$ cat config.mk
export PLATFORM = ihp-sg13g2
export DESIGN_NAME = bcd_subtractor_serial
export DESIGN_NICKNAME = d
export VERILOG_FILES = /design/src/rtl/bcd_subtractor_serial.sv
export SDC_FILE = /design/constraint.sdc
export NUM_CORES = 1
export LEC_CHECK = 0
export BUFFER_PORTS_ARGS = -buffer_cell sg13g2_buf_4
export CAP_MARGIN = 5
export CORE_UTILIZATION = 30
export CTS_BUF_LIST = sg13g2_buf_16
export DETAILED_ROUTE_END_ITERATION = 10
export GPL_ROUTABILITY_DRIVEN = 0
export SYNTH_ARGS = -nofsm -noshare
export SYNTH_HDL_FRONTEND = slang
export SYNTH_SLANG_ARGS = --single-unit
$ cat constraint.sdc
create_clock -name clk -period 2.2 [get_ports clk]
set_input_delay 0.11 -clock clk [delete_from_list [all_inputs] [get_ports clk]]
set_output_delay 0.11 -clock clk [all_outputs]
set_load 0.02 [all_outputs]
$ cat src/rtl/bcd_subtractor_serial.sv
// ---------------------------------------------------------------------------
// bcd_subtractor_serial
//
// Digit-serial packed-BCD subtractor. Computes |a - b| and its sign, one
// decimal digit per clock, least significant digit first. When a < b the
// first pass leaves the ten's complement of the magnitude, so a second pass
// (FIX) complements it back to the magnitude.
//
// Ports
//   clk      rising-edge clock
//   rst      asynchronous active-high reset
//   start    operation request, sampled only while idle
//   a, b     minuend / subtrahend, packed BCD, digit 0 in bits [3:0]
//   busy     high in every state except IDLE
//   done     one-cycle pulse; diff/neg/invalid are valid from this cycle on
//   diff     |a - b|, packed BCD
//   neg      1 when a < b
//   invalid  1 when any digit of a or b was above 9
// ---------------------------------------------------------------------------
module bcd_subtractor_serial #(
  parameter int DIGITS = 4
) (
  input  logic                  clk,
  input  logic                  rst,
  input  logic                  start,
  input  logic [4*DIGITS-1:0]   a,
  input  logic [4*DIGITS-1:0]   b,
  output logic                  busy,
  output logic                  done,
  output logic [4*DIGITS-1:0]   diff,
  output logic                  neg,
  output logic                  invalid
);

  localparam int W  = 4 * DIGITS;
  localparam int CW = (DIGITS > 1) ? $clog2(DIGITS) : 1;
  localparam logic [CW-1:0] LAST = CW'(DIGITS - 1);

  typedef enum logic [1:0] {IDLE, SUB, FIX, DONE} state_t;

  state_t        state, state_next;

  // Working registers; a_work/b_work/r_work shift right one digit per cycle
  // so the active digit is always in bits [3:0].
  logic [W-1:0]  a_work, b_work, r_work;
  logic          borrow;
  logic [CW-1:0] cnt;

  logic          in_bad;
  logic          last;
  logic [3:0]    x, y, dig;
  logic [4:0]    t;
  logic          bout;
  logic [W+3:0]  a_cat, b_cat, r_cat;
  logic [W-1:0]  a_shift, b_shift, r_next;

  function automatic logic has_bad_digit(input logic [W-1:0] v);
    logic bad;
    bad = 1'b0;
    for (int i = 0; i < DIGITS; i++)
      if (v[4*i +: 4] > 4'd9) bad = 1'b1;
    return bad;
  endfunction

  // NOTE: every signal assigned in an always_comb gets a default first, so
  // no path through the block leaves it unassigned and no latch is inferred.
  always_comb begin
    in_bad = has_bad_digit(a) | has_bad_digit(b);
    last   = (cnt == LAST);

    // SUB computes a_i - b_i - borrow; FIX computes 0 - r_i - borrow.
    x = (state == FIX) ? 4'd0 : a_work[3:0];
    y = (state == FIX) ? r_work[3:0] : b_work[3:0];

    // Biased by +10 so the intermediate never goes negative (range 0..19).
    t = 5'd10 + {1'b0, x} - {1'b0, y} - {4'd0, borrow};
    if (t >= 5'd10) begin
      dig  = 4'(t - 5'd10);
      bout = 1'b0;
    end else begin
      dig  = t[3:0];
      bout = 1'b1;
    end

    // New digit enters at the top; after DIGITS cycles r_work is aligned.
    a_cat   = {4'd0, a_work};
    b_cat   = {4'd0, b_work};
    r_cat   = {dig, r_work};
    a_shift = a_cat[W+3:4];
    b_shift = b_cat[W+3:4];
    r_next  = r_cat[W+3:4];
  end

  always_comb begin
    state_next = state;
    case (state)
      IDLE: if (start) state_next = in_bad ? DONE : SUB;
      SUB:  if (last)  state_next = bout ? FIX : DONE;
      FIX:  if (last)  state_next = DONE;
      DONE:            state_next = IDLE;
      default:         state_next = IDLE;
    endcase
  end

  // NOTE: sequential state uses non-blocking assignments so every register
  // samples pre-edge values, independent of statement order.
  always_ff @(posedge clk or posedge rst) begin
    if (rst) state <= IDLE;
    else     state <= state_next;
  end

  // NOTE: working registers are reset along with the outputs so an aborted
  // operation leaves no stale operand or borrow behind.
  always_ff @(posedge clk or posedge rst) begin
    if (rst) begin
      a_work  <= '0;
      b_work  <= '0;
      r_work  <= '0;
      borrow  <= 1'b0;
      cnt     <= '0;
      diff    <= '0;
      neg     <= 1'b0;
      invalid <= 1'b0;
    end else begin
      case (state)
        IDLE: begin
          if (start) begin
            a_work <= a;
            b_work <= b;
            r_work <= '0;
            borrow <= 1'b0;
            cnt    <= '0;
            if (in_bad) begin
              diff    <= '0;
              neg     <= 1'b0;
              invalid <= 1'b1;
            end
          end
        end
        SUB: begin
          a_work <= a_shift;
          b_work <= b_shift;
          r_work <= r_next;
          if (last) begin
            cnt    <= '0;
            borrow <= 1'b0;
            if (!bout) begin
              diff    <= r_next;
              neg     <= 1'b0;
              invalid <= 1'b0;
            end
          end else begin
            cnt    <= cnt + CW'(1);
            borrow <= bout;
          end
        end
        FIX: begin
          r_work <= r_next;
          if (last) begin
            cnt     <= '0;
            borrow  <= 1'b0;
            diff    <= r_next;
            neg     <= 1'b1;
            invalid <= 1'b0;
          end else begin
            cnt    <= cnt + CW'(1);
            borrow <= bout;
          end
        end
        default: ;
      endcase
    end
  end

  assign busy = (state != IDLE);
  assign done = (state == DONE);

endmodule

Word-level counts from Yosys, hierarchy flattened

Index checks and enable logic that the tools add are counted.

Bits in registers: 71
Input port bits: 35
Output and inout bits: 20
Word-level logic and storage cells: 89

Add/sub/neg operators: 5
$lt $le $gt $ge: 9
Equal/unequal tests: 9
Multiplexer cells: 46
Bitwise gates (word level): 1
Reductions and logical operators: 10

Operator list:

| kind                  | number |
|---|---|
| $mux W16              | 8 |
| $pmux W16 S2          | 3 |
| $pmux W16 S3          | 1 |
| $gt A4 B4 Y1 const B  | 8 |
| $mux W1               | 20 |
| $mux W2               | 6 |
| $mux W4               | 3 |
| $ne A2 B2 Y1 const B  | 5 |
| $pmux W2 S4           | 1 |
| $eq A2 B2 Y1 const B  | 3 |
| $pmux W1 S3           | 2 |
| $reduce_and A6 Y1     | 1 |
| $reduce_bool A2 Y1    | 3 |
| $add A4 B4 Y5 const A | 1 |
| $ge A5 B4 Y1 const B  | 1 |
| $sub A5 B1 Y5         | 1 |
| $sub A5 B4 Y5         | 1 |
| $pmux W2 S2           | 1 |
| $reduce_and A2 Y1     | 2 |
| $sub A4 B4 Y4 const B | 1 |
| $reduce_and A3 Y1     | 1 |
| $reduce_bool A3 Y1    | 1 |
| $add A2 B1 Y2 const B | 1 |
| $eq A2 B1 Y1 const B  | 1 |
| 4 further kinds       | 4 |

Logic depth before layout (Yosys ltp)

Gate-level depths: netlist (run 1).

Word-level depth: 10
Mapped depth: 13

Worst setup path after synthesis (run 1)

OpenSTA, ideal clock, no wires.

Path kind: register -> register
From: register state[1]
To: register diff[10]
Setup time: 122 ps
Arrival: 1,564 ps
Path slack: 514 ps
Stages on the path, launching flop included: 12
Path buffers: 3
Clock period less this slack: 1,686 ps
Path through: dfrbpq_1 -> buf_8 -> nor2b_2 -> o21ai_1 -> o21ai_1 -> a221oi_1 -> xnor2_1 -> a21o_1 -> and2_1 -> buf_8 -> buf_16 -> mux2_1

Cells in the longest elaborated chain, start to end: 8
Elaborated cells between the ends (all ways): 17
Classes of those cells: add/sub: 3; order compare: 1; eq/ne: 7; mux: 3; reduce/logical: 3

Ends and longest elaborated chain:

| element                     | line        | text |
|---|---|---|
| from (decl)                 | 41          | `state_t state, state_next;` |
| from (signal assigned)      | 109         | `else state <= state_next;` |
| $eq A2 B2 Y1                | 72, 73, 125 |  |
| $mux W4                     | 72          | `x = (state == FIX) ? 4'd0 : a_work[3:0];` |
| $add A4 B4 Y5               | 76          | `t = 5'd10 + {1'b0, x} - {1'b0, y} - {4'd0, borrow};` |
| $sub A5 B4 Y5               | 76          |  |
| $sub A5 B1 Y5               | 76          |  |
| $ge A5 B4 Y1                | 77          | `if (t >= 5'd10) begin` |
| $ne A2 B2 Y1 (no line)      | n/a         |  |
| $reduce_and A6 Y1 (no line) | n/a         |  |
| to (signal assigned)        | 148         | `diff <= r_next;` |
| to (signal assigned)        | 162         | `diff <= r_next;` |
| to (decl)                   | 30          | `output logic [4*DIGITS-1:0] diff,` |

Several ways; a longest one is shown, not always the timed one.
A chain may end at the register's enable or synchronous reset.

Worst setup path in the final report (run 1)

From: register state[1]
To: register diff[3]

Same word-level chain as after synthesis.

==> key figures, run 1 <==
Die
  • Placement row count: 39
  • Well Taps: 0
  • Die X: 185 um
  • Chip height: 185 um
  • Die Area: 0.0342 mm^2
  • Initial Util: 0.306
  • IO Count: 55
  • Core Area: 0.0221 mm^2

Clock network
  • CTS sink cnt: 71
  • Clock tree buffer depth: 2
  • H-tree depth: 4
  • Root Buffer: buf_16
  • Worst-skew pair later-pin latency: 210 ps
  • CTS tree: done
  • Clock slew at reported path FFs: 20 ps
  • Clock buffer count from CTS: 17
  • Post-CTS setup buffers: 0

Cells and area
  • Ant diodes: 0
  • Area growth, synth to finish: 24.5%
  • Share of layout cells above drive strength 1: 0.157
  • Multi-input gate area: 0.00291 mm^2
  • Commonest non-fill, non-tap cell in the layout: dfrbpq_1
  • Sequential Area: 0.00348 mm^2
  • Most frequent cells in the layout: 71 x dfrbpq_1, 68 x a21oi_1, 54 x buf_4
  • Final #Nets: 526
  • Fill cells: 1378

Worst setup path
  • Arr. time, crit path: 2110 ps
  • Worst path max stage delay: 290 ps
  • Critical Path RT: 2300 ps
  • Worst R2R Start: state[1]
  • Type of origin of the critical path: flop
  • Crit path kind: flop to flop
  • Slowest stage cell on the critical path: a221oi_1
  • Worst Setup SP: state[1]
  • Crit. path cell count: 10
  • Critical Path Most Common Cell: and2_1
  • CP bufs+invs: 2
  • Reg2reg setup slack: 180 ps
  • CP Max Fanout: 8
  • CP Cell Sequence: nand2b_1 > buf_8 > and2_1 > a221oi_1 > o21ai_1 > nand3_1 > a21o_1 > and2_1 > buf_1 > mux2_1
  • R2R cell count: 10
  • Worst setup EP type: flop
  • Delay-heaviest family, CP: compound AO/OA/AOI/OAI gates

Global routing
  • Vias in the first global route: 3363
  • First-pass GRT wire length: 21.1 mm
  • Grt total ovfl: 0
  • Antenna violations before repair: 0
  • Total Routing Usage GR: 0.0542
  • Pin count of the biggest net entering global routing: 17

Route
  • Antenna violation net count after detailed routing: 0
  • Via count: 3098
  • WL/cell: 26.0 um
  • First-pass DRT Iterations: 4
  • Vias/cell: 6.22
  • First DRT Iteration DRCs: 153
  • DRC violations left: 0
  • Routed WL: 12.9 mm

Run
  • Max cap viols: 0

Synthesis
  • Post-synthesis instance total: 401
  • Syn. warnings: 1
  • Post-synthesis sequential area ratio: 0.515
  • Area fraction of the dominant cell type after synthesis: 0.515
  • Yosys cell types: 28
  • Synthesized area per cell: 16.8 um^2
  • Post-synth top area cell: dfrbpq_1
  • Synth Net Count: 436
  • Synth Cell Area: 0.00676 mm^2
  • Flops & latches, synth: 71
  • Synth top area cells: dfrbpq_1 51%, a21oi_1 9.1%, mux2_1 7.8%

Timing
  • Setup_tns: 0 ps
  • Max transition margin: 0.879
  • RSZ-0062 raised after global routing: false
  • Max-fanout violation count: 1
  • Slew Limit Fails: 0
  • Slew at the pin with the worst max-slew slack: 302 ps
  • Final setup fails: 0
  • Setup Skew: 8.94 ps
  • Setup ws final: 184 ps
  • Worst hold margin: 112 ps
  • Final Critical Period: 2020 ps
  • Tcrit/Tclk final: 0.917
  • Hold Vio Cnt, Final: 0
  • Max Clock Freq: 0.496 GHz

Place
  • IO Port Bufs: 54
  • Worst slack, placed: 200 ps
  • Dpl hpwl: 10.3 mm

Power
  • Leakage: 913 nW
  • Worst ir drop on vdd: 7710 uV
  • Pwr dens: 808 mW/mm^2

Min path
  • Worst Hold Launch: b[14]
  • Hold path depth: 3
  • Worst hold-check path type: input port to flop

Outcome
  • Status: finished, violations left
  • Violated checks: max-fanout violations
sequential cells by signal (all words and copies together), names as in the netlist:
name and flops:
b_work 16, r_work 16, diff 16, invalid 1, state 2, neg 1, cnt 2, borrow 1
a_work 16
synth_stat cells, drive strengths merged:
| cell type | instances |
|---|---|
| dfrbpq | 71 |
| a21oi | 68 |
| and2 | 38 |
| nor2 | 33 |
| mux2 | 29 |
| o21ai | 29 |
| nand2 | 28 |
| inv | 24 |
| buf | 20 |
| a22oi | 9 |
| a221oi | 7 |
| a21o | 6 |
| nor3 | 6 |
| xnor2 | 6 |
| nand3 | 5 |
| nor2b | 5 |
| nand2b | 4 |
| or2 | 3 |
| xor2 | 3 |
| nand3b | 2 |
| nand4 | 2 |
| and3 | 1 |
| and4 | 1 |
| or3 | 1 |
worst min-delay path, stage by stage:
cell	delay, ps
buf_4	60
a22oi_1	60
o21ai_1	60
cells by family after synthesis:
group                  synth area share
AND/OR/NAND/NOR                   0.161
AO/OA/AOI/OAI                     0.171
flip-flops                        0.515
buffers and inverters            0.0559
multiplexers                     0.0779
XOR/XNOR                         0.0193
path summary, 6_finish.rpt:
path	endpoint
worst max-delay path	diff[3]
worst min-delay path	b_work[14]
worst max register to register	diff[3]
worst min register to register	r_work[14]
max in group asynchronous	invalid
min in group asynchronous	borrow
metal layers:
layer   routed length, um  global-route usage  part of all wire  vias to the layer above
Metal5                  0                   0                 0                        -
Metal1                  -                   -                 -                     1619
Metal4                398             0.00354             0.031                        0
Metal2               6490               0.128              0.50                     1421
Metal3               6040              0.0897              0.47                       58
power breakdown:
group          total (mW)  internal, mW  switching [mW]
registers            2.82          2.59           0.238
logic                2.40          1.09            1.31
clock network        1.57          1.12           0.444
timing repair:
action                     CTS  global route
resized for setup            0             1
hold buffers                 0             0
setup endpoints to repair    0            13
final cells by class:
cell class                      count  area share
Timing Repair Buffer               91       0.128
Inverter                           24      0.0155
Clock buffer                       17      0.0917
Clock inverter                      9     0.00582
Multi-Input combinational cell    286       0.346
Sequential cell                    71       0.414
through the flow:
step,cell area (um^2),total power [mW],util,std cells
floorplan,6760,4.58,-,401
global placement,7580,5.16,0.344,472
detailed placement,7580,5.22,0.344,472
CTS,8400,6.81,0.381,498
global route,8410,7.20,0.381,498
finish,8410,6.79,0.381,498
(Power assumes the default switching activity.)
==> inputs of run 2 (changes only) <==
MAX_ROUTING_LAYER = Metal4   (was default)
==> run 2 against run 1 <==
Compared with the run above:
- the run still ends with max-fanout violations unresolved
- largest power group unchanged
- combinational power about the same
- critical endpoint unchanged
- clock skew about the same
- via count down 0.42%
- utilization unchanged
- register-to-register slack about the same
- final cell count unchanged
- maximum frequency up 0.32%
- critical path type unchanged
==> key figures, run 2 (synthesis results as in run 1) <==
Cells and area
  • Post-layout util: 0.381 (unchanged)
  • Final #Nets: 526 (unchanged)
  • Area growth, synth to finish: 24.5% (unchanged)
  • Share of layout cells above drive strength 1: 0.157 (unchanged)
  • Most frequent cells in the layout: 71 x dfrbpq_1, 68 x a21oi_1, 54 x buf_4 (unchanged)
  • Fill cells: 1378 (unchanged)
  • Commonest non-fill, non-tap cell in the layout: dfrbpq_1 (unchanged)
  • Ant diodes: 0 (unchanged)

Die
  • Well Taps: 0 (unchanged)
  • Chip height: 185 um (unchanged)
  • IO Count: 55 (unchanged)
  • Die Area: 0.0342 mm^2 (unchanged)
  • Die X: 185 um (unchanged)
  • Placement row count: 39 (unchanged)
  • Core Area: 0.0221 mm^2 (unchanged)
  • Initial Util: 0.306 (unchanged)

Run
  • Max cap viols: 0 (unchanged)

Route
  • Routed WL: 13.0 mm (was 12.9 mm)
  • Via count: 3085 (was 3098)
  • First-pass DRT Iterations: 4 (unchanged)
  • Vias/cell: 6.19 (was 6.22)
  • WL Metal3: 6.02 mm (was 6.04 mm)
  • WL/cell: 26.0 um (about the same)
  • DRC violations left: 0 (unchanged)
  • Antenna violation net count after detailed routing: 0 (unchanged)
  • DRT Metal2 WL: 6.50 mm (was 6.49 mm)
  • First DRT Iteration DRCs: 127 (was 153)
  • Routed wl Metal4: 444 um (was 398 um)

Power
  • Clock power frac: 0.231 (about the same)
  • NetSw: 2.00 mW (about the same)
  • Leakage: 913 nW (unchanged)
  • Power share of the combinational group: 0.353 (about the same)
  • Pwr dens: 808 mW/mm^2 (about the same)
  • Worst ir drop on vdd: 7690 uV (was 7710 uV)
  • Net Sw Frac: 0.294 (about the same)
  • Sequential Power Share: 0.416 (about the same)
  • Internal: 4.80 mW (about the same)

Timing
  • Setup ws final: 190 ps (was 184 ps)
  • Final setup fails: 0 (unchanged)
  • Max transition margin: 0.880 (was 0.879)
  • Setup Skew: 8.89 ps (was 8.94 ps)
  • Slew at the pin with the worst max-slew slack: 302 ps (about the same)
  • Setup_tns: 0 ps (unchanged)
  • Max-fanout violation count: 1 (unchanged)
  • Final Critical Period: 2010 ps (was 2020 ps)
  • Max Clock Freq: 0.498 GHz (was 0.496 GHz)
  • Hold Vio Cnt, Final: 0 (unchanged)
  • Slew Limit Fails: 0 (unchanged)
  • RSZ-0062 raised after global routing: false (unchanged)
  • Tcrit/Tclk final: 0.914 (was 0.917)

Worst setup path
  • Worst Setup SP: state[1] (unchanged)
  • Crit path kind: flop to flop (unchanged)
  • CP bufs+invs: 2 (unchanged)
  • Arr. time, crit path: 2110 ps (about the same)
  • CP Max Fanout: 8 (unchanged)
  • Critical Path RT: 2300 ps (about the same)
  • Worst R2R Start: state[1] (unchanged)
  • Worst path max stage delay: 290 ps (about the same)
  • CP Cell Sequence: nand2b_1 > buf_8 > and2_1 > a221oi_1 > o21ai_1 > nand3_1 > a21o_1 > and2_1 > buf_1 > mux2_1 (unchanged)
  • Type of origin of the critical path: flop (unchanged)
  • Delay-heaviest family, CP: compound AO/OA/AOI/OAI gates (unchanged)
  • Slowest stage cell on the critical path: a221oi_1 (unchanged)
  • Critical Path Most Common Cell: and2_1 (unchanged)
  • Reg2reg setup slack: 190 ps (was 180 ps)
  • Worst setup EP type: flop (unchanged)
  • Worst r2r dst: diff[3] (unchanged)
  • R2R cell count: 10 (unchanged)

Global routing
  • Antenna violations before repair: 0 (unchanged)
  • Pin count of the biggest net entering global routing: 17 (unchanged)
  • Grt total ovfl: 0 (unchanged)
  • Vias in the first global route: 3394 (was 3363)
  • Total Routing Usage GR: 0.0750 (was 0.0542)
  • First-pass GRT wire length: 21.1 mm (about the same)

Place
  • Dpl hpwl: 10.3 mm (unchanged)
  • Worst slack, placed: 200 ps (unchanged)
  • IO Port Bufs: 54 (unchanged)

Min path
  • Worst Hold Launch: b[14] (unchanged)
  • Endpoint, Worst Hold: b_work[14] (unchanged)
  • Worst hold-check path type: input port to flop (unchanged)
  • Hold path depth: 3 (unchanged)

Clock network
  • CTS Hold Bufs: 0 (unchanged)
  • CTS sink cnt: 71 (unchanged)
  • Worst-skew pair later-pin latency: 220 ps (was 210 ps)
  • Root Buffer: buf_16 (unchanged)
  • CTS tree: done (unchanged)
  • H-tree depth: 4 (unchanged)
  • Clock tree buffer depth: 2 (unchanged)
  • Clock slew at reported path FFs: 20 ps (about the same)
  • Clock buffer count from CTS: 17 (unchanged)

Outcome
  • Violated checks: max-fanout violations (unchanged)
  • Status: finished, violations left (unchanged)
## run 2: cell counts in the layout (fill, tap and decap cells not counted)
Identical to the previous run, type by type.
## run 2: power by group through the flow
stage	sequential (mW)	combinational (mW)	clock, mW
2_1_floorplan	2.84	1.75	0
3_3_place_gp	2.83	2.33	0
3_5_place_dp	2.84	2.38	0
4_1_cts	2.83	2.39	1.59
5_1_grt	2.88	2.67	1.65
6_report	2.82	2.40	1.57
## run 2: layout make-up
cell class	count	area, um^2	share of cell area
inverters	24	131	0.0155
multi-input cells	286	2910	0.346
flip-flops and latches	71	3480	0.414
clock buffers	17	771	0.0917
repair buffers	91	1080	0.128
clock inverters	9	49.0	0.00582
## run 2: layer usage
layer   up-vias  global-route usage  part of all wire
Metal5        -                   -                 0
Metal4        0             0.00354             0.034
Metal3       82              0.0898              0.46
Metal2     1388               0.128              0.50
Metal1     1615                   -                 -
## run 2: how the worst max path moves through the flow
stage,cells past startpoint,to
after global routing,10,neg
after detailed placement,10,diff[3]
after CTS,9,neg
after floorplan,11,diff[10]
final,10,diff[3]
after global placement,10,diff[12]
## run 2: through the flow
stage / power (mW) / cell area (um^2) / hold WS, ps / std cells
2_1_floorplan: 4.58 / 6760 / 247 / 401
3_3_place_gp: 5.16 / 7580 / 273 / 472
3_5_place_dp: 5.22 / 7580 / 279 / 472
4_1_cts: 6.81 / 8400 / 92.8 / 498
5_1_grt: 7.20 / 8410 / 95.9 / 498
6_report: 6.79 / 8410 / 108 / 498
## run 2: tightest hold or removal path, delay by kind of cell
kind                   cells  cell delay (ps)
buffers and inverters      1               60
AOI/OAI and AO/OA          2              110
## run 2: timing repair
action	CTS	global route
setup endpoints to repair	0	13
setup buffers	0	0
gates resized for setup	0	1
==> inputs of run 3 (changes only) <==
PLACE_DENSITY = 0.46   (was default)
==> run 3 against run 2 <==
Compared with the run above:
- the flow still finishes with violations (max-fanout violations)
- clock power about the same
- routed wire length up 5.4%
- sequential power about the same
- die area unchanged
- maximum frequency down 2.0%
- critical path type unchanged
==> key figures, run 3 (synthesis results as in run 1) <==
Clock network
  • Clock slew at reported path FFs: 20 ps (about the same)
  • Worst-skew pair later-pin latency: 220 ps (about the same)
  • Root Buffer: buf_16 (unchanged)
  • CTS sink cnt: 71 (unchanged)
  • Clock tree buffer depth: 2 (unchanged)
  • H-tree depth: 4 (unchanged)
  • Clock buffer count from CTS: 17 (unchanged)
  • CTS Hold Bufs: 0 (unchanged)
  • CTS tree: done (unchanged)
  • Post-CTS resize count: 0 (unchanged)
  • Post-CTS setup buffers: 0 (unchanged)

Timing
  • Max transition margin: 0.864 (was 0.880)
  • Setup Skew: 15.0 ps (was 8.89 ps)
  • Setup_tns: 0 ps (unchanged)
  • Slew Limit Fails: 0 (unchanged)
  • Tcrit/Tclk final: 0.932 (was 0.914)
  • Max-fanout violation count: 1 (unchanged)
  • Hold Vio Cnt, Final: 0 (unchanged)
  • Final Critical Period: 2050 ps (was 2010 ps)
  • Final setup fails: 0 (unchanged)
  • Slew at the pin with the worst max-slew slack: 342 ps (was 302 ps)
  • Max Clock Freq: 0.488 GHz (was 0.498 GHz)
  • Setup ws final: 149 ps (was 190 ps)

Min path
  • Worst hold-check path type: input port to flop (unchanged)
  • Hold path depth: 3 (unchanged)

Global routing
  • Pin count of the biggest net entering global routing: 17 (unchanged)
  • Grt total ovfl: 0 (unchanged)
  • Vias in the first global route: 3380 (was 3394)
  • Antenna violations before repair: 0 (unchanged)
  • First-pass GRT wire length: 21.8 mm (was 21.1 mm)
  • Total Routing Usage GR: 0.0780 (was 0.0750)

Cells and area
  • Most frequent cells in the layout: 71 x dfrbpq_1, 68 x a21oi_1, 54 x buf_4 (unchanged)
  • Final std cells w/o fill: 508 (was 498)
  • Commonest non-fill, non-tap cell in the layout: dfrbpq_1 (unchanged)
  • Ant diodes: 0 (unchanged)
  • Final #Nets: 536 (was 526)
  • Area growth, synth to finish: 25.2% (was 24.5%)
  • Post-layout util: 0.383 (was 0.381)
  • Share of layout cells above drive strength 1: 0.144 (was 0.157)
  • Fill cells: 1404 (was 1378)

Power
  • Leakage: 905 nW (was 913 nW)
  • Pwr dens: 809 mW/mm^2 (was 808 mW/mm^2)
  • Final Power: 6.84 mW (was 6.79 mW)
  • Worst ir drop on vdd: 23300 uV (was 7690 uV)

Die
  • Core Area: 0.0221 mm^2 (unchanged)
  • Chip height: 185 um (unchanged)
  • Die Area: 0.0342 mm^2 (unchanged)
  • Placement row count: 39 (unchanged)
  • Die X: 185 um (unchanged)
  • Well Taps: 0 (unchanged)
  • Initial Util: 0.306 (unchanged)
  • IO Count: 55 (unchanged)

Worst setup path
  • Crit path kind: flop to flop (unchanged)
  • Type of origin of the critical path: flop (unchanged)
  • Arr. time, crit path: 2150 ps (was 2110 ps)
  • Worst setup EP type: flop (unchanged)
  • CP Max Fanout: 8 (unchanged)
  • R2R cell count: 12 (was 10)
  • Critical Path RT: 2300 ps (about the same)

Route
  • WL/cell: 26.9 um (was 26.0 um)
  • Vias/cell: 6.06 (was 6.19)
  • Routed WL: 13.7 mm (was 13.0 mm)
  • DRC violations left: 0 (unchanged)
  • First-pass DRT Iterations: 4 (unchanged)
  • Via count: 3080 (was 3085)
  • Antenna violation net count after detailed routing: 0 (unchanged)
  • First DRT Iteration DRCs: 139 (was 127)

Outcome
  • Violated checks: max-fanout violations (unchanged)
  • Status: finished, violations left (unchanged)

Place
  • Dpl hpwl: 10.7 mm (was 10.3 mm)
  • Worst slack, placed: 71.5 ps (was 200 ps)
  • Dpl cells: 476 (was 472)
  • IO Port Bufs: 54 (unchanged)

Run
  • Max cap viols: 0 (unchanged)
run 3: per-stage QoR:
stage / hold WS (ps) / cell area [um^2]
3_3_place_gp: 277 / 7590
3_5_place_dp: 275 / 7590
5_1_grt: 94.8 / 8460
2_1_floorplan: 247 / 6760
4_1_cts: 91.6 / 8410
6_report: 110 / 8460
run 3: critical path, cell delays in order, from the launching register on:
cell and delay, ps:
dfrbpq_1 210, nand2b_1 100, buf_1 180, buf_1 190
and3_1 160, a221oi_1 50, buf_2 120, o21ai_1 120
nand3_1 170, a21o_1 170, and2_1 100, buf_1 200
mux2_1 170
run 3: final timing paths:
| kind | slack [ps] | from | end |
|---|---|---|---|
| max | 150 | state[0] | diff[12] |
| min | 110 | a[4] | a_work[4] |
| max reg2reg | 150 | state[0] | diff[12] |
| min reg2reg | 280 | r_work[14] | r_work[14] |
| max in group asynchronous | 1380 | rst | a_work[15] |
| min in group asynchronous | 140 | rst | borrow |
run 3: final cells by class:
class                   instances  area (um^2)  share of cell area
repair buffers                101         1130               0.133
flip-flops and latches         71         3480               0.411
clock inverters                 9         49.0             0.00579
multi-input cells             286         2900               0.343
clock buffers                  17          771              0.0912
inverters                      24          131              0.0155
run 3: layer usage:
| metal | vias to the layer above | wire length [um] | track usage |
|---|---|---|---|
| Metal1 | 1643 | - | - |
| Metal2 | 1395 | 6940 | 0.133 |
| Metal3 | 42 | 6420 | 0.0952 |
| Metal4 | 0 | 325 | 0.00118 |
| Metal5 | - | 0 | - |
run 3: report_power, final:
part           internal (mW)  switching [mW]
combinational           1.11            1.32
sequential              2.59           0.240
clock                   1.12           0.460
total                   4.82            2.02
